[config.mk]
export PLATFORM = asap7
export DESIGN_NAME = fp_add_pipe
export DESIGN_NICKNAME = d
export VERILOG_FILES = /design/src/rtl/fp_add_pipe.sv
export SDC_FILE = /design/constraint.sdc
export NUM_CORES = 1
export LEC_CHECK = 0
export ABC_AREA = 1
export BUFFER_PORTS_ARGS = -buffer_cell BUFx4_ASAP7_75t_R
export CORE_ASPECT_RATIO = 1.5
export CORE_MARGIN = 1.5
export CORE_UTILIZATION = 63
export CORNER = BC
export DETAILED_ROUTE_END_ITERATION = 6
export PLACE_DENSITY = 0.88
export SLEW_MARGIN = 30
export SYNTH_ARGS = -nofsm -noshare
export SYNTH_HDL_FRONTEND = slang
export SYNTH_SLANG_ARGS = --single-unit
[constraint.sdc]
# times in ps, capacitances in fF
create_clock -name clk -period 680 [get_ports clk]
set_input_delay 136 -clock clk [delete_from_list [all_inputs] [get_ports clk]]
set_output_delay 136 -clock clk [all_outputs]
set_load 1 [all_outputs]
[src/rtl/fp_add_pipe.sv]
// -----------------------------------------------------------------------------
// fp_add_pipe
//   Four-stage pipelined floating-point adder for IEEE-754-style words
//   {sign, exponent[EXP_W], fraction[MAN_W]}. Denormal inputs are read as
//   signed zero. Tiny results are flushed to zero. Rounding is to nearest,
//   ties to even.
//
//   Stages: S1 unpack / special detect / swap so |A| >= |B|
//           S2 align B with guard, round and sticky bits
//           S3 significand add or subtract
//           S4 normalize, round, pack (this is the output register)
//
//   Ports
//     clk        single clock, rising edge
//     reset_n    asynchronous active-low reset
//     in_valid   operand pair a/b presented
//     in_ready   pair accepted this cycle (global advance enable)
//     a, b       operands
//     out_valid  x/flags hold a result
//     out_ready  consumer takes the result this cycle
//     x          a + b
//     flags      {invalid, overflow, underflow, inexact}
// -----------------------------------------------------------------------------
module fp_add_pipe #(
   parameter int EXP_W = 8,
   parameter int MAN_W = 23
) (
   input  logic                 clk,
   input  logic                 reset_n,
   input  logic                 in_valid,
   output logic                 in_ready,
   input  logic [EXP_W+MAN_W:0] a,
   input  logic [EXP_W+MAN_W:0] b,
   output logic                 out_valid,
   input  logic                 out_ready,
   output logic [EXP_W+MAN_W:0] x,
   output logic [3:0]           flags
);

   localparam int W    = 1 + EXP_W + MAN_W;
   localparam int SW   = MAN_W + 4;          // hidden bit + fraction + G/R/S
   localparam int LZ_W = $clog2(SW + 1);
   localparam int EE_W = EXP_W + 2;          // room for exponent carry and borrow

   localparam logic [EXP_W-1:0] EXP_ONES = '1;

   typedef enum logic [1:0] {
      SP_NONE = 2'd0,
      SP_INF  = 2'd1,
      SP_NAN  = 2'd2
   } special_e;

   // ---------------------------------------------------------------------------
   // Global advance enable: every stage moves together or holds together.
   // ---------------------------------------------------------------------------
   logic en;
   logic out_valid_q;

   assign en       = !out_valid_q || out_ready;
   assign in_ready = en;

   // ---------------------------------------------------------------------------
   // S1: unpack, special detection, magnitude swap
   // ---------------------------------------------------------------------------
   logic                   a_sgn, b_sgn;
   logic [EXP_W-1:0]       a_exp, b_exp;
   logic [MAN_W-1:0]       a_frc, b_frc;
   logic                   a_zero, b_zero, a_inf, b_inf, a_nan, b_nan;
   logic [EXP_W+MAN_W-1:0] a_mag, b_mag;
   logic [MAN_W:0]         a_man, b_man;
   logic                   swap;

   special_e               s1_sp_d;
   logic                   s1_sp_sign_d, s1_sign_d, s1_sub_d;
   logic [EXP_W-1:0]       s1_exp_d, s1_diff_d;
   logic [MAN_W:0]         s1_ma_d, s1_mb_d;

   always_comb begin : s1_unpack
      a_sgn = a[W-1];
      a_exp = a[W-2:MAN_W];
      a_frc = a[MAN_W-1:0];
      b_sgn = b[W-1];
      b_exp = b[W-2:MAN_W];
      b_frc = b[MAN_W-1:0];

      a_zero = (a_exp == '0);
      b_zero = (b_exp == '0);
      a_inf  = (a_exp == EXP_ONES) && (a_frc == '0);
      b_inf  = (b_exp == EXP_ONES) && (b_frc == '0);
      a_nan  = (a_exp == EXP_ONES) && (a_frc != '0);
      b_nan  = (b_exp == EXP_ONES) && (b_frc != '0);

      s1_sp_d      = SP_NONE;
      s1_sp_sign_d = 1'b0;
      if (a_nan || b_nan || (a_inf && b_inf && (a_sgn != b_sgn))) begin
         s1_sp_d = SP_NAN;
      end else if (a_inf || b_inf) begin
         s1_sp_d      = SP_INF;
         s1_sp_sign_d = a_inf ? a_sgn : b_sgn;
      end

      // Denormals are flushed, so a zero exponent means a zero magnitude.
      a_mag = a_zero ? '0 : {a_exp, a_frc};
      b_mag = b_zero ? '0 : {b_exp, b_frc};
      a_man = a_zero ? '0 : {1'b1, a_frc};
      b_man = b_zero ? '0 : {1'b1, b_frc};
      swap  = (b_mag > a_mag);

      if (swap) begin
         s1_sign_d = b_sgn;
         s1_exp_d  = b_exp;
         s1_ma_d   = b_man;
         s1_mb_d   = a_man;
         s1_diff_d = b_exp - a_exp;
      end else begin
         s1_sign_d = a_sgn;
         s1_exp_d  = a_exp;
         s1_ma_d   = a_man;
         s1_mb_d   = b_man;
         s1_diff_d = a_exp - b_exp;
      end
      s1_sub_d = a_sgn ^ b_sgn;
   end

   logic             s1_valid_q;
   special_e         s1_sp_q;
   logic             s1_sp_sign_q, s1_sign_q, s1_sub_q;
   logic [EXP_W-1:0] s1_exp_q, s1_diff_q;
   logic [MAN_W:0]   s1_ma_q, s1_mb_q;

   always_ff @(posedge clk or negedge reset_n) begin
      if (!reset_n) begin
         s1_valid_q   <= 1'b0;
         s1_sp_q      <= SP_NONE;
         s1_sp_sign_q <= 1'b0;
         s1_sign_q    <= 1'b0;
         s1_sub_q     <= 1'b0;
         s1_exp_q     <= '0;
         s1_diff_q    <= '0;
         s1_ma_q      <= '0;
         s1_mb_q      <= '0;
      end else if (en) begin
         s1_valid_q   <= in_valid;
         s1_sp_q      <= s1_sp_d;
         s1_sp_sign_q <= s1_sp_sign_d;
         s1_sign_q    <= s1_sign_d;
         s1_sub_q     <= s1_sub_d;
         s1_exp_q     <= s1_exp_d;
         s1_diff_q    <= s1_diff_d;
         s1_ma_q      <= s1_ma_d;
         s1_mb_q      <= s1_mb_d;
      end
   end

   // ---------------------------------------------------------------------------
   // S2: align the smaller significand. Bits shifted past the sticky position
   // are OR-ed into it; very large shifts leave only the sticky bit.
   // ---------------------------------------------------------------------------
   logic [2*SW-1:0] align_wide;
   logic [SW-1:0]   s2_ma_d, s2_mb_d;

   always_comb begin : s2_align
      align_wide = {s1_mb_q, 3'b000, SW'(0)} >> s1_diff_q;
      if (32'(s1_diff_q) >= 32'(MAN_W + 3)) begin
         s2_mb_d = {{(SW-1){1'b0}}, |s1_mb_q};
      end else begin
         s2_mb_d = {align_wide[2*SW-1:SW+1], align_wide[SW] | (|align_wide[SW-1:0])};
      end
      s2_ma_d = {s1_ma_q, 3'b000};
   end

   logic             s2_valid_q;
   special_e         s2_sp_q;
   logic             s2_sp_sign_q, s2_sign_q, s2_sub_q;
   logic [EXP_W-1:0] s2_exp_q;
   logic [SW-1:0]    s2_ma_q, s2_mb_q;

   always_ff @(posedge clk or negedge reset_n) begin
      if (!reset_n) begin
         s2_valid_q   <= 1'b0;
         s2_sp_q      <= SP_NONE;
         s2_sp_sign_q <= 1'b0;
         s2_sign_q    <= 1'b0;
         s2_sub_q     <= 1'b0;
         s2_exp_q     <= '0;
         s2_ma_q      <= '0;
         s2_mb_q      <= '0;
      end else if (en) begin
         s2_valid_q   <= s1_valid_q;
         s2_sp_q      <= s1_sp_q;
         s2_sp_sign_q <= s1_sp_sign_q;
         s2_sign_q    <= s1_sign_q;
         s2_sub_q     <= s1_sub_q;
         s2_exp_q     <= s1_exp_q;
         s2_ma_q      <= s2_ma_d;
         s2_mb_q      <= s2_mb_d;
      end
   end

   // ---------------------------------------------------------------------------
   // S3: add or subtract. |A| >= |B| after the swap, so the difference never
   // goes negative.
   // ---------------------------------------------------------------------------
   logic [SW:0] s3_sum_d;

   always_comb begin : s3_addsub
      if (s2_sub_q) begin
         s3_sum_d = {1'b0, s2_ma_q} - {1'b0, s2_mb_q};
      end else begin
         s3_sum_d = {1'b0, s2_ma_q} + {1'b0, s2_mb_q};
      end
   end

   logic             s3_valid_q;
   special_e         s3_sp_q;
   logic             s3_sp_sign_q, s3_sign_q, s3_sub_q;
   logic [EXP_W-1:0] s3_exp_q;
   logic [SW:0]      s3_sum_q;

   always_ff @(posedge clk or negedge reset_n) begin
      if (!reset_n) begin
         s3_valid_q   <= 1'b0;
         s3_sp_q      <= SP_NONE;
         s3_sp_sign_q <= 1'b0;
         s3_sign_q    <= 1'b0;
         s3_sub_q     <= 1'b0;
         s3_exp_q     <= '0;
         s3_sum_q     <= '0;
      end else if (en) begin
         s3_valid_q   <= s2_valid_q;
         s3_sp_q      <= s2_sp_q;
         s3_sp_sign_q <= s2_sp_sign_q;
         s3_sign_q    <= s2_sign_q;
         s3_sub_q     <= s2_sub_q;
         s3_exp_q     <= s2_exp_q;
         s3_sum_q     <= s3_sum_d;
      end
   end

   // ---------------------------------------------------------------------------
   // S4: normalize, round to nearest even, pack
   // ---------------------------------------------------------------------------
   function automatic logic [LZ_W-1:0] lzc(input logic [SW-1:0] v);
      logic [LZ_W-1:0] n;
      logic            found;
      n     = LZ_W'(SW);
      found = 1'b0;
      for (int unsigned i = 0; i < SW; i++) begin
         if (!found && v[SW-1-i]) begin
            found = 1'b1;
            n     = LZ_W'(i);
         end
      end
      return n;
   endfunction

   logic [LZ_W-1:0]  lz;
   logic [SW-1:0]    norm;
   logic [EE_W-1:0]  e_norm, e_rnd;
   logic             rnd_g, rnd_r, rnd_s, rnd_up, inexact;
   logic [MAN_W+1:0] man_rnd;
   logic [MAN_W-1:0] frc_rnd;
   logic [W-1:0]     x_d;
   logic [3:0]       flags_d;

   always_comb begin : s4_norm_round
      lz = lzc(s3_sum_q[SW-1:0]);
      if (s3_sum_q[SW]) begin
         // Carry out of the add: shift right once, keep the lost bit in sticky.
         norm   = {s3_sum_q[SW:2], s3_sum_q[1] | s3_sum_q[0]};
         e_norm = EE_W'(s3_exp_q) + EE_W'(1);
      end else begin
         norm   = s3_sum_q[SW-1:0] << lz;
         e_norm = EE_W'(s3_exp_q) - EE_W'(lz);
      end

      rnd_g   = norm[2];
      rnd_r   = norm[1];
      rnd_s   = norm[0];
      rnd_up  = rnd_g && (rnd_r || rnd_s || norm[3]);
      inexact = rnd_g || rnd_r || rnd_s;
      man_rnd = {1'b0, norm[SW-1:3]} + (MAN_W+2)'(rnd_up);
      // Rounding carry (significand 10.00..0) bumps the exponent; fraction is 0.
      e_rnd   = e_norm + EE_W'(man_rnd[MAN_W+1]);
      frc_rnd = man_rnd[MAN_W+1] ? man_rnd[MAN_W:1] : man_rnd[MAN_W-1:0];

      x_d     = '0;
      flags_d = '0;
      if (s3_sp_q == SP_NAN) begin
         x_d     = {1'b0, EXP_ONES, 1'b1, {(MAN_W-1){1'b0}}};
         flags_d = 4'b1000;
      end else if (s3_sp_q == SP_INF) begin
         x_d = {s3_sp_sign_q, EXP_ONES, {MAN_W{1'b0}}};
      end else if (s3_sum_q == '0) begin
         // Exact zero: -0 only survives when both operands were -0.
         x_d = {!s3_sub_q && s3_sign_q, {(W-1){1'b0}}};
      end else if (e_norm[EE_W-1] || (e_norm == '0)) begin
         x_d     = {s3_sign_q, {(W-1){1'b0}}};
         flags_d = 4'b0011;
      end else if (e_rnd >= EE_W'(EXP_ONES)) begin
         x_d     = {s3_sign_q, EXP_ONES, {MAN_W{1'b0}}};
         flags_d = 4'b0101;
      end else begin
         x_d     = {s3_sign_q, e_rnd[EXP_W-1:0], frc_rnd};
         flags_d = {3'b000, inexact};
      end
   end

   logic [W-1:0] x_q;
   logic [3:0]   flags_q;

   always_ff @(posedge clk or negedge reset_n) begin
      if (!reset_n) begin
         out_valid_q <= 1'b0;
         x_q         <= '0;
         flags_q     <= '0;
      end else if (en) begin
         out_valid_q <= s3_valid_q;
         x_q         <= x_d;
         flags_q     <= flags_d;
      end
   end

   assign out_valid = out_valid_q;
   assign x         = x_q;
   assign flags     = flags_q;

endmodule
==> run summary, run 1 <==
Min Hold Slack: 38.4 ps
Combinational fraction of design power: 73.0%
Setup repair after global routing missed its margin: false
Sequential share of power: 20.2%
Worst slew slack as a fraction of its limit: 38.5%
Total routed wirelength: 6450 um
Starting Density: 63.4%
Max IR drop VDD: 5.89 mV
Final WS setup: 26.9 ps
Maximum capacitance violations: 0
Async S/R FF share, synth: 100%
Number of placed instances with taps included: 2897
Final min period: 653 ps
Sequential share of the synthesized area: 27.3%
Most used flip-flop cell after synthesis: DFFASRHQNx1
CTS tree: built
Number of buffers created by CTS: 12
Power Total: 5.00 mW
CTS H-tree depth: 1
Maximum net fanout on the critical path: 41
DR iter-0 viols: 535
Nature of the critical path startpoint: flip-flop
Path category of the worst min-delay check: reg2reg
Post-Syn Area: 297 sq um
Number of clock sinks: 214
Global-route wire length before repair: 10300 um
Horizontal die dimension: 20.7 um
Finished Core Util: 68.1%
Gr ovfl total: 0
Gate count after technology mapping: 2495
Register clock-pin slew on the reported worst setup and hold paths: 14 ps
Post CTS Setup Buffer Count: 0
Number of warnings issued by yosys: 1
Count of cell types in the netlist: 42
Largest net degree at the start of global routing: 103
Net load switching power: 2.54 mW
Top-area cell type share of the netlist area: 27.3%
Mapped Avg Cell Area: 0.119 sq um
Via-per-instance ratio: 7.52
Remaining design rule violation count: 0
Share of the cycle needed by the critical path after routing: 96.0%
Buffers plus inverters on the worst setup path: 1
Number of standard cells in the layout, taps in and fillers out: 2916
Worst endpoint data arrival time: 705 ps
Post-synth top area cell: DFFASRHQNx1
Worst clock skew: 7.75 ps
Required time of the critical path: 732 ps
Total routing usage reported by global routing: 12.6%
Element type at the critical path end: flip-flop
Count of hold-fix buffers inserted at cts: 0
Start-to-end type of the worst setup path: reg2reg
Core Footprint: 469 sq um
ANT nets after route: 0
Clk pwr share: 6.8%
Area of all placed cells without fillers: 319 sq um
Number of vias after detailed routing: 21900
Number of pins exceeding their max-slew limit in the final report: 0
Clock root cell: BUFx8
Pre-antenna DRT Iters: 6
Antenna diode instance count: 0
Buffers on Ports: 105
Leading cell types by count after synthesis: 341 x INVx1, 324 x AO21x1, 320 x NOR2x1
Crit path top cell by count: NAND2x1
Gate family responsible for the most delay along the worst path: simple AND/OR/NAND/NOR gates
Vertical extent of the die: 29.6 um
Maximum frequency from static timing analysis: 1530 MHz
Area Overhead vs Synth: 7.44%
Placed standard-cell area: 315 sq um
Cells traversed along the worst timing path: NAND2x1, NOR2x2, NAND2x2, NOR2x2, AND3x1, AO22x1, NOR2x1, NAND2x1, AOI21x1, BUFx3, NAND2x1, AOI21x1, NAND2x1, OAI21x1, OAI21x1, NOR2x2, NAND3x2, NOR3x2, NAND3x2, NOR3x2, AOI21x1, NAND2x2, NAND3x2, OAI22x1
Pre-CTS setup slack: 41.5 ps
Fraction of power spent switching nets: 50.8%
Proportion of layout cells with a drive suffix above 1: 18.7%
Count of final hold-check violations: 0
Via count of the first global-routing pass: 20700
Internal Dissipation: 2.46 mW
Row Count: 98
Final layout net count: 2789
PostCTS Resize Cnt: 0
Insertion delay of the later-clocked pin in the worst-skew pair: 64 ps
Dominant cell by count in the synthesized netlist: INVx1
Run status: complete, no violations
HPWL after detailed placement: 5380 um
Global placement routability congestion: 0.624
Top Ports: 106
Stage delay of the slowest cell on the critical path: 59 ps
Buffers from clock root to sink, at most: 3
Power per Cell Area: 15700 mW/mm^2
#FFs+latches synth: 214
Area of the die: 613 sq um
Pin slew with the least headroom to its limit: 197 ps
Sum Neg Setup Slack: 0 ps
Leading post-synthesis cells by cell area: DFFASRHQNx1 27%, AO21x1 9.5%, NOR2x1 9.4%, OAI21x1 7.5%, NAND2x1 5.5%
Average wire length per cell after detail routing: 2.21 um
Critical Path Slowest Stage Cell: DFFASRHQNx1
Setup violation total in the final timing report: 0
Static Leakage: 167 nW
[cell type report]
cell class	instances	area, sq um
Clock buffer	16	4.32
Clock inverter	3	0.233
Fill cell	2331	150
Inverter	347	15.4
Multi-Input combinational cell	1785	189
Sequential cell	214	81.1
Tap cell	196	5.72
Tie cell	214	9.36
Timing Repair Buffer	141	14.3
[power groups by stage]
stage	registers, mW	clock network, mW	logic [mW]
2_1_floorplan	0.913	0	3.31
3_3_place_gp	1.01	0	3.57
3_5_place_dp	1.02	0	3.62
4_1_cts	1.01	0.341	3.63
5_1_grt	1.03	0.353	3.79
6_report	1.01	0.339	3.65
[worst register-to-register path: stages (launching register included)]
cell	delay [ps]
DFFASRHQNx1	59
NAND2x1	19
NOR2x2	14
NAND2x2	15
NOR2x2	20
AND3x1	40
AO22x1	25
NOR2x1	12
NAND2x1	11
AOI21x1	19
BUFx3	48
NAND2x1	56
AOI21x1	25
NAND2x1	17
OAI21x1	18
OAI21x1	17
NOR2x2	18
NAND3x2	27
NOR3x2	29
NAND3x2	29
NOR3x2	18
AOI21x1	20
NAND2x2	16
NAND3x2	47
OAI22x1	24
[per-layer routing]
layer,GRT usage (%),vias up,routed length (um)
M6,0.00998,6,1
M5,4.31,7,323
M1,-,8485,-
M3,31.7,1243,3850
M2,22.4,12000,1780
M7,0.0731,-,5
M4,1.87,179,498
[cell families after synthesis]
family	share of synthesized area, %
compound gates	30.8
simple gates	27.6
buf+inv	9.17
flops	27.3
xor+xnor	3.83
fa+ha+maj	1.25
other cells	0.0147
[cell usage in the layout (no fill, tap or decap), types with 6 or more instances in the layout]
cell	Yosys	final
AND2x2	119	119
AND3x1	46	46
AND4x1	20	20
AND5x1	14	14
AO21x1	324	324
AO221x1	14	14
AO32x1	30	30
AOI21x1	140	140
AOI22x1	29	29
BUFx16f	0	10
BUFx3	24	28
BUFx4	0	105
BUFx6f	7	8
DFFASRHQNx1	214	214
FAx1	6	6
INVx1	341	339
MAJx2	19	19
NAND2x1	188	188
NAND2x2	10	10
NAND3x1	52	52
NOR2x1	320	319
NOR2x2	10	11
NOR3x1	12	12
OA211x2	7	7
OA21x2	74	74
OAI21x1	191	191
OAI22x1	28	28
OR2x2	15	15
OR4x1	14	14
TIEHIx1	1	214
XNOR2x2	28	28
XOR2x2	43	43
[flip-flops by register name, summed over array words and instances (netlist names), 24 cells and up]
| register | cells |
|---|---|
| x | 32 |
| s1_ma_q | 24 |
| s1_mb_q | 24 |
| s3_sum_q | 28 |
| s2_mb_q | 27 |
| s2_ma_q | 24 |
[final timing paths]
kind,start,end,slack [ps],cells past startpoint
max,s3_sum_q[21]$_DFFE_PN0P_,x[14]$_DFFE_PN0P_,27,24
min,s3_sp_sign_q$_DFFE_PN0P_,s3_sp_sign_q$_DFFE_PN0P_,38,1
max reg2reg,s3_sum_q[21]$_DFFE_PN0P_,x[14]$_DFFE_PN0P_,27,24
min reg2reg,s3_sp_sign_q$_DFFE_PN0P_,s3_sp_sign_q$_DFFE_PN0P_,38,1
max in group asynchronous,reset_n,s1_mb_q[23]$_DFFE_PN0P_,459,2
min in group asynchronous,reset_n,x[13]$_DFFE_PN0P_,96,1
No activity file was read; power rests on OpenSTA's default activity.
==> run 2, diff against run 1 <==
Settings changed: CTS_BUF_LIST set to BUFx8_ASAP7_75t_R.
==> run summary, run 2 (same netlist as run 1, synthesis figures left out) <==
Run status: complete, no violations (unchanged)
Gr ovfl total: 0 (unchanged)
Starting Density: 63.4% (unchanged)
Pin slew with the least headroom to its limit: 197 ps (about the same)
Element type at the critical path end: flip-flop (unchanged)
Nature of the critical path startpoint: flip-flop (unchanged)
DR iter-0 viols: 621 (was 535)
ANT nets after route: 0 (unchanged)
Number of standard cells in the layout, taps in and fillers out: 2937 (was 2916)
Count of hold-fix buffers inserted at cts: 0 (unchanged)
Area of all placed cells without fillers: 321 sq um (was 319 sq um)
Global placement routability congestion: 0.624 (unchanged)
Min Hold Slack: 38.6 ps (was 38.4 ps)
Reg2Reg Capture Point: x[2]$_DFFE_PN0P_ (was x[14]$_DFFE_PN0P_)
Buffers from clock root to sink, at most: 3 (unchanged)
Placed standard-cell area: 315 sq um (unchanged)
Final min period: 649 ps (was 653 ps)
Total of fill cells in the finished design: 2331 (unchanged)
Worst flop-to-flop path startpoint: s3_sum_q[21]$_DFFE_PN0P_ (unchanged)
Area of the die: 613 sq um (unchanged)
Net load switching power: 2.55 mW (was 2.54 mW)
Vertical extent of the die: 29.6 um (unchanged)
Destination of the critical timing path: x[2]$_DFFE_PN0P_ (was x[14]$_DFFE_PN0P_)
Most common cell after layout, fill and taps aside: INVx1 (unchanged)
Register Area: 81.1 sq um (unchanged)
Proportion of layout cells with a drive suffix above 1: 19.1% (was 18.7%)
Share of the cycle needed by the critical path after routing: 95.4% (was 96.0%)
HPWL after detailed placement: 5380 um (unchanged)
Number of placed instances with taps included: 2897 (unchanged)
Largest net degree at the start of global routing: 103 (unchanged)
Worst clock skew: 5.58 ps (was 7.75 ps)
Power per Cell Area: 15700 mW/mm^2 (about the same)
Worst slew slack as a fraction of its limit: 38.4% (was 38.5%)
Worst endpoint data arrival time: 704 ps (was 705 ps)
Fraction of power spent switching nets: 50.7% (was 50.8%)
Required time of the critical path: 736 ps (was 732 ps)
CTS H-tree depth: 1 (unchanged)
Setup repair after global routing missed its margin: false (unchanged)
Total routed wirelength: 6500 um (was 6450 um)
Number of buffers created by CTS: 24 (was 12)
Horizontal die dimension: 20.7 um (unchanged)
First element of the critical path: s3_sum_q[21]$_DFFE_PN0P_ (unchanged)
Path category of the worst min-delay check: reg2reg (unchanged)
Static Leakage: 168 nW (was 167 nW)
Clk pwr share: 7.4% (was 6.8%)
Sequential share of power: 20.1% (was 20.2%)
Setup violation total in the final timing report: 0 (unchanged)
Pre-antenna DRT Iters: 4 (was 6)
Remaining design rule violation count: 0 (unchanged)
Internal reg-to-reg setup slack: 31 ps (was 27 ps)
Commonest cells after routing, fill and taps aside: 345 x INVx1, 324 x AO21x1, 319 x NOR2x1, 214 x DFFASRHQNx1, 214 x TIEHIx1 (was 339 x INVx1, 324 x AO21x1, 319 x NOR2x1, 214 x DFFASRHQNx1, 214 x TIEHIx1)
Depth of the worst register-to-register path: 24 (unchanged)
Largest register FFs: 32 (unchanged)
Antenna diode instance count: 0 (unchanged)
Combinational fraction of design power: 72.5% (was 73.0%)
Post CTS Setup Buffer Count: 0 (unchanged)
Register clock-pin slew on the reported worst setup and hold paths: 13 ps (was 14 ps)
Start-to-end type of the worst setup path: reg2reg (unchanged)
Sum Neg Setup Slack: 0 ps (unchanged)
Average wire length per cell after detail routing: 2.21 um (about the same)
Top Ports: 106 (unchanged)
Area of combinational cells with multiple inputs: 189 sq um (unchanged)
Via count of the first global-routing pass: 20900 (was 20700)
Core Footprint: 469 sq um (unchanged)
Maximum net fanout on the critical path: 41 (unchanged)
Finished Core Util: 68.5% (was 68.1%)
Buffers on Ports: 105 (unchanged)
Number of vias after detailed routing: 22200 (was 21900)
Max IR drop VDD: 6.14 mV (was 5.89 mV)
Number of pins exceeding their max-slew limit in the final report: 0 (unchanged)
Global-route wire length before repair: 10300 um (about the same)
Insertion delay of the later-clocked pin in the worst-skew pair: 65 ps (was 64 ps)
Internal Dissipation: 2.48 mW (was 2.46 mW)
Maximum capacitance violations: 0 (unchanged)
CTS tree: built (unchanged)
Row Count: 98 (unchanged)
Clock root cell: BUFx8 (unchanged)
Count of final hold-check violations: 0 (unchanged)
Via-per-instance ratio: 7.55 (was 7.52)
Final layout net count: 2801 (was 2789)
Number of clock sinks: 214 (unchanged)
Area Overhead vs Synth: 8.02% (was 7.44%)
PostCTS Resize Cnt: 0 (unchanged)
Maximum frequency from static timing analysis: 1540 MHz (was 1530 MHz)
Total routing usage reported by global routing: 12.7% (was 12.6%)
-- run 2: cell count changes in the layout (fill, tap and decap cells not counted), moves of 2 or more --
cell and delta:
INVx3 -2, BUFx8 +24, BUFx16f -10, INVx1 +6
-- run 2: routing by layer --
metal | up-vias | GRT usage, % | wire length [um] | share of wire [%]
M7 | - | 0.0731 | 4 | 0.062
M6 | 2 | 0.00998 | 0 | 0
M5 | 3 | 4.56 | 344 | 5.3
M4 | 214 | 2.00 | 497 | 7.7
M3 | 1240 | 31.7 | 3840 | 59
M2 | 12200 | 22.4 | 1810 | 28
M1 | 8519 | - | - | -
-- run 2: worst min-delay path by stage --
stage | startpoint | to | slack (ps) | cells past startpoint
after floorplan | s3_sp_sign_q$_DFFE_PN0P_ | s3_sp_sign_q$_DFFE_PN0P_ | 36 | 1
final | s1_ma_q[14]$_DFFE_PN0P_ | s1_ma_q[14]$_DFFE_PN0P_ | 39 | 1
after global placement | s3_sp_sign_q$_DFFE_PN0P_ | s3_sp_sign_q$_DFFE_PN0P_ | 37 | 1
after CTS | s3_valid_q$_DFFE_PN0P_ | out_valid$_DFFE_PN0P_ | 38 | 1
after detailed placement | s1_ma_q[14]$_DFFE_PN0P_ | s1_ma_q[14]$_DFFE_PN0P_ | 38 | 1
after global routing | s1_ma_q[14]$_DFFE_PN0P_ | s1_ma_q[14]$_DFFE_PN0P_ | 39 | 1
-- run 2: cell type report --
class / count / area share [%]
repair buffers: 141 / 4.47
inverters: 347 / 4.79
clock buffers: 29 / 1.58
flip-flops and latches: 214 / 25.3
multi-input cells: 1785 / 58.8
well taps: 196 / 1.78
clock inverters: 11 / 0.368
tie cells: 214 / 2.92
-- run 2: critical path: stages, from the launching register on --
cell	delay (ps)
DFFASRHQNx1	58
NAND2x1	19
NOR2x2	14
NAND2x2	15
NOR2x2	19
AND3x1	40
AO22x1	25
NOR2x1	12
NAND2x1	11
AOI21x1	18
BUFx3	45
NAND2x1	42
AOI21x1	24
NAND2x1	16
OAI21x1	17
OAI21x1	17
NOR2x2	18
NAND3x2	27
NOR3x2	27
NAND3x2	29
NOR3x2	17
AOI21x1	19
NAND2x2	16
NAND3x2	48
OAI22x1	19
-- run 2: stage by stage --
step	worst slack, ps	power [mW]
after floorplan	54.1	4.23
after global placement	52.2	4.58
after detailed placement	41.5	4.64
after CTS	39.2	5.01
after global routing	9.29	5.20
final	31.5	5.04
-- run 2: power by group through the flow --
stage / clock, mW / sequential [mW] / combinational, mW
finish: 0.373 / 1.01 / 3.65
detailed placement: 0 / 1.02 / 3.62
global route: 0.388 / 1.03 / 3.79
floorplan: 0 / 0.913 / 3.31
global placement: 0 / 1.01 / 3.57
CTS: 0.374 / 1.01 / 3.62
==> run 3, diff against run 2 <==
Settings changed: CORE_UTILIZATION 63 to 64, PLACE_DENSITY 0.88 to 0.9.
==> run summary, run 3 (same netlist as run 1, synthesis figures left out) <==
Run status: complete, no violations (unchanged)
Post CTS Setup Buffer Count: 0 (unchanged)
Row Count: 97 (was 98)
Total routing usage reported by global routing: 12.9% (was 12.7%)
Share of the cycle needed by the critical path after routing: 95.8% (was 95.4%)
Max IR drop VDD: 5.08 mV (was 6.14 mV)
First element of the critical path: s3_sum_q[22]$_DFFE_PN0P_ (was s3_sum_q[21]$_DFFE_PN0P_)
Vertical extent of the die: 29.4 um (was 29.6 um)
Pin slew with the least headroom to its limit: 241 ps (was 197 ps)
Static Leakage: 167 nW (was 168 nW)
Worst endpoint data arrival time: 706 ps (was 704 ps)
Start-to-end type of the worst setup path: reg2reg (unchanged)
Average wire length per cell after detail routing: 2.24 um (was 2.21 um)
ANT nets after route: 0 (unchanged)
Number of vias after detailed routing: 22200 (about the same)
Setup repair after global routing missed its margin: false (unchanged)
PostCTS Resize Cnt: 0 (unchanged)
Via count of the first global-routing pass: 20800 (was 20900)
Destination of the critical timing path: x[2]$_DFFE_PN0P_ (unchanged)
Critical Path Slowest Stage Cell: DFFASRHQNx1 (unchanged)
Pre-antenna DRT Iters: 4 (unchanged)
Global placement routability congestion: 0.646 (was 0.624)
Top Ports: 106 (unchanged)
Number of placed instances with taps included: 2891 (was 2897)
Element type at the critical path end: flip-flop (unchanged)
Proportion of layout cells with a drive suffix above 1: 19.2% (was 19.1%)
M4 wire length: 547 um (was 497 um)
Commonest cells after routing, fill and taps aside: 341 x INVx1, 324 x AO21x1, 319 x NOR2x1, 214 x DFFASRHQNx1, 214 x TIEHIx1 (was 345 x INVx1, 324 x AO21x1, 319 x NOR2x1, 214 x DFFASRHQNx1, 214 x TIEHIx1)
CTS tree: built (unchanged)
Buffers from clock root to sink, at most: 3 (unchanged)
Worst clock skew: 5.73 ps (was 5.58 ps)
Max Used Layer: M7 (unchanged)
Reg2Reg Capture Point: x[2]$_DFFE_PN0P_ (unchanged)
Gr ovfl total: 0 (unchanged)
Number of pins exceeding their max-slew limit in the final report: 0 (unchanged)
Number of standard cells in the layout, taps in and fillers out: 2933 (was 2937)
Internal reg-to-reg setup slack: 29 ps (was 31 ps)
Register clock-pin slew on the reported worst setup and hold paths: 13 ps (about the same)
CTS H-tree depth: 1 (unchanged)
Maximum net fanout on the critical path: 20 (was 41)
Setup violation total in the final timing report: 0 (unchanged)
Antenna diode instance count: 0 (unchanged)
Final min period: 651 ps (was 649 ps)
Buffers on Ports: 105 (unchanged)
Insertion delay of the later-clocked pin in the worst-skew pair: 65 ps (about the same)
Number of buffers created by CTS: 23 (was 24)
Count of final hold-check violations: 0 (unchanged)
Maximum capacitance violations: 0 (unchanged)
Maximum frequency from static timing analysis: 1540 MHz (about the same)
Depth of the worst register-to-register path: 29 (was 24)
HPWL after detailed placement: 5390 um (was 5380 um)
Most common cell after layout, fill and taps aside: INVx1 (unchanged)
Worst flop-to-flop path startpoint: s3_sum_q[22]$_DFFE_PN0P_ (was s3_sum_q[21]$_DFFE_PN0P_)
Final layout net count: 2797 (was 2801)
Sum Neg Setup Slack: 0 ps (unchanged)
Remaining design rule violation count: 0 (unchanged)
Global-route wire length before repair: 10300 um (about the same)
Largest register FFs: 32 (unchanged)
Stage delay of the slowest cell on the critical path: 59 ps (was 58 ps)
Total of fill cells in the finished design: 2311 (was 2331)
Total M3 wirelength after detailed routing: 3880 um (was 3840 um)
Required time of the critical path: 735 ps (was 736 ps)
Power per Cell Area: 15800 mW/mm^2 (was 15700 mW/mm^2)
Total routed wirelength: 6570 um (was 6500 um)
Area Overhead vs Synth: 7.83% (was 8.02%)
Clock root cell: BUFx8 (unchanged)
Count of hold-fix buffers inserted at cts: 0 (unchanged)
Wire length on M2: 1770 um (was 1810 um)
Nature of the critical path startpoint: flip-flop (unchanged)
Horizontal die dimension: 20.6 um (was 20.7 um)
Path category of the worst min-delay check: reg2reg (unchanged)
DR iter-0 viols: 458 (was 621)
Starting Density: 64.6% (was 63.4%)
Core Footprint: 460 sq um (was 469 sq um)
Number of clock sinks: 214 (unchanged)
Largest net degree at the start of global routing: 95 (was 103)
Via-per-instance ratio: 7.58 (was 7.55)
Worst slew slack as a fraction of its limit: 24.6% (was 38.4%)
Area of the die: 605 sq um (was 613 sq um)
## run 3: cell count changes in the layout (fill, tap and decap cells not counted), moves of 2 or more
cell	previous run	this run
BUFx3	28	30
INVx4	3	5
BUFx6f	8	2
INVx2	6	8
BUFx8	29	31
INVx1	345	341
## run 3: area by class of cell
| cell class | count | area [sq um] | area share (%) |
|---|---|---|---|
| inverter | 347 | 15.4 | 4.80 |
| tap | 194 | 5.66 | 1.77 |
| tie | 214 | 9.36 | 2.92 |
| clock buffer | 31 | 5.42 | 1.69 |
| sequential | 214 | 81.1 | 25.3 |
| multi-input combinational | 1785 | 189 | 58.9 |
| clock inverter | 10 | 0.714 | 0.223 |
| timing repair buffer | 138 | 14.0 | 4.36 |
## run 3: report_power, final
group | internal (mW) | switching (mW) | leakage (nW)
Sequential | 0.746 | 0.284 | 24.5
Clock | 0.211 | 0.174 | 5.19
Combinational | 1.54 | 2.10 | 138
Total | 2.49 | 2.55 | 167
## run 3: stage by stage
stage / area, sq um / hold slack, ps / total power, mW / setup WS (ps) / util (%)
2_1_floorplan: 306 / 36.3 / 4.23 / 54.1 / -
3_3_place_gp: 314 / 37.6 / 4.57 / 52.8 / 68.3
3_5_place_dp: 314 / 38.2 / 4.64 / 41.1 / 68.3
4_1_cts: 320 / 38.5 / 5.02 / 38.2 / 69.6
5_1_grt: 320 / 39.6 / 5.21 / 6.61 / 69.7
6_report: 320 / 38.3 / 5.05 / 28.7 / 69.7
## run 3: worst min-delay path by stage
| stage | depth (start not counted) | from | end | slack (ps) |
|---|---|---|---|---|
| 2_1_floorplan | 1 | s3_sp_sign_q$_DFFE_PN0P_ | s3_sp_sign_q$_DFFE_PN0P_ | 36 |
| 3_3_place_gp | 1 | s3_sp_sign_q$_DFFE_PN0P_ | s3_sp_sign_q$_DFFE_PN0P_ | 38 |
| 3_5_place_dp | 1 | s2_sp_sign_q$_DFFE_PN0P_ | s2_sp_sign_q$_DFFE_PN0P_ | 38 |
| 4_1_cts | 1 | s1_ma_q[8]$_DFFE_PN0P_ | s1_ma_q[8]$_DFFE_PN0P_ | 38 |
| 5_1_grt | 1 | s3_valid_q$_DFFE_PN0P_ | out_valid$_DFFE_PN0P_ | 40 |
| 6_report | 1 | s3_valid_q$_DFFE_PN0P_ | out_valid$_DFFE_PN0P_ | 38 |
## run 3: metal layers
metal / global-route usage, % / up-vias
M6: 0.0504 / 4
M3: 32.2 / 1403
M4: 1.88 / 191
M5: 4.87 / 4
M1: - / 8515
M7: 0.0553 / -
M2: 22.6 / 12100
## run 3: critical path: cells and delay by family (launching register included)
kind / cells / cell delay [ps]
and+or+nand+nor: 15 / 298
buffers and inverters: 7 / 88
adders and majority gates: 4 / 121
AOI/OAI and AO/OA: 3 / 65
DFF: 1 / 59
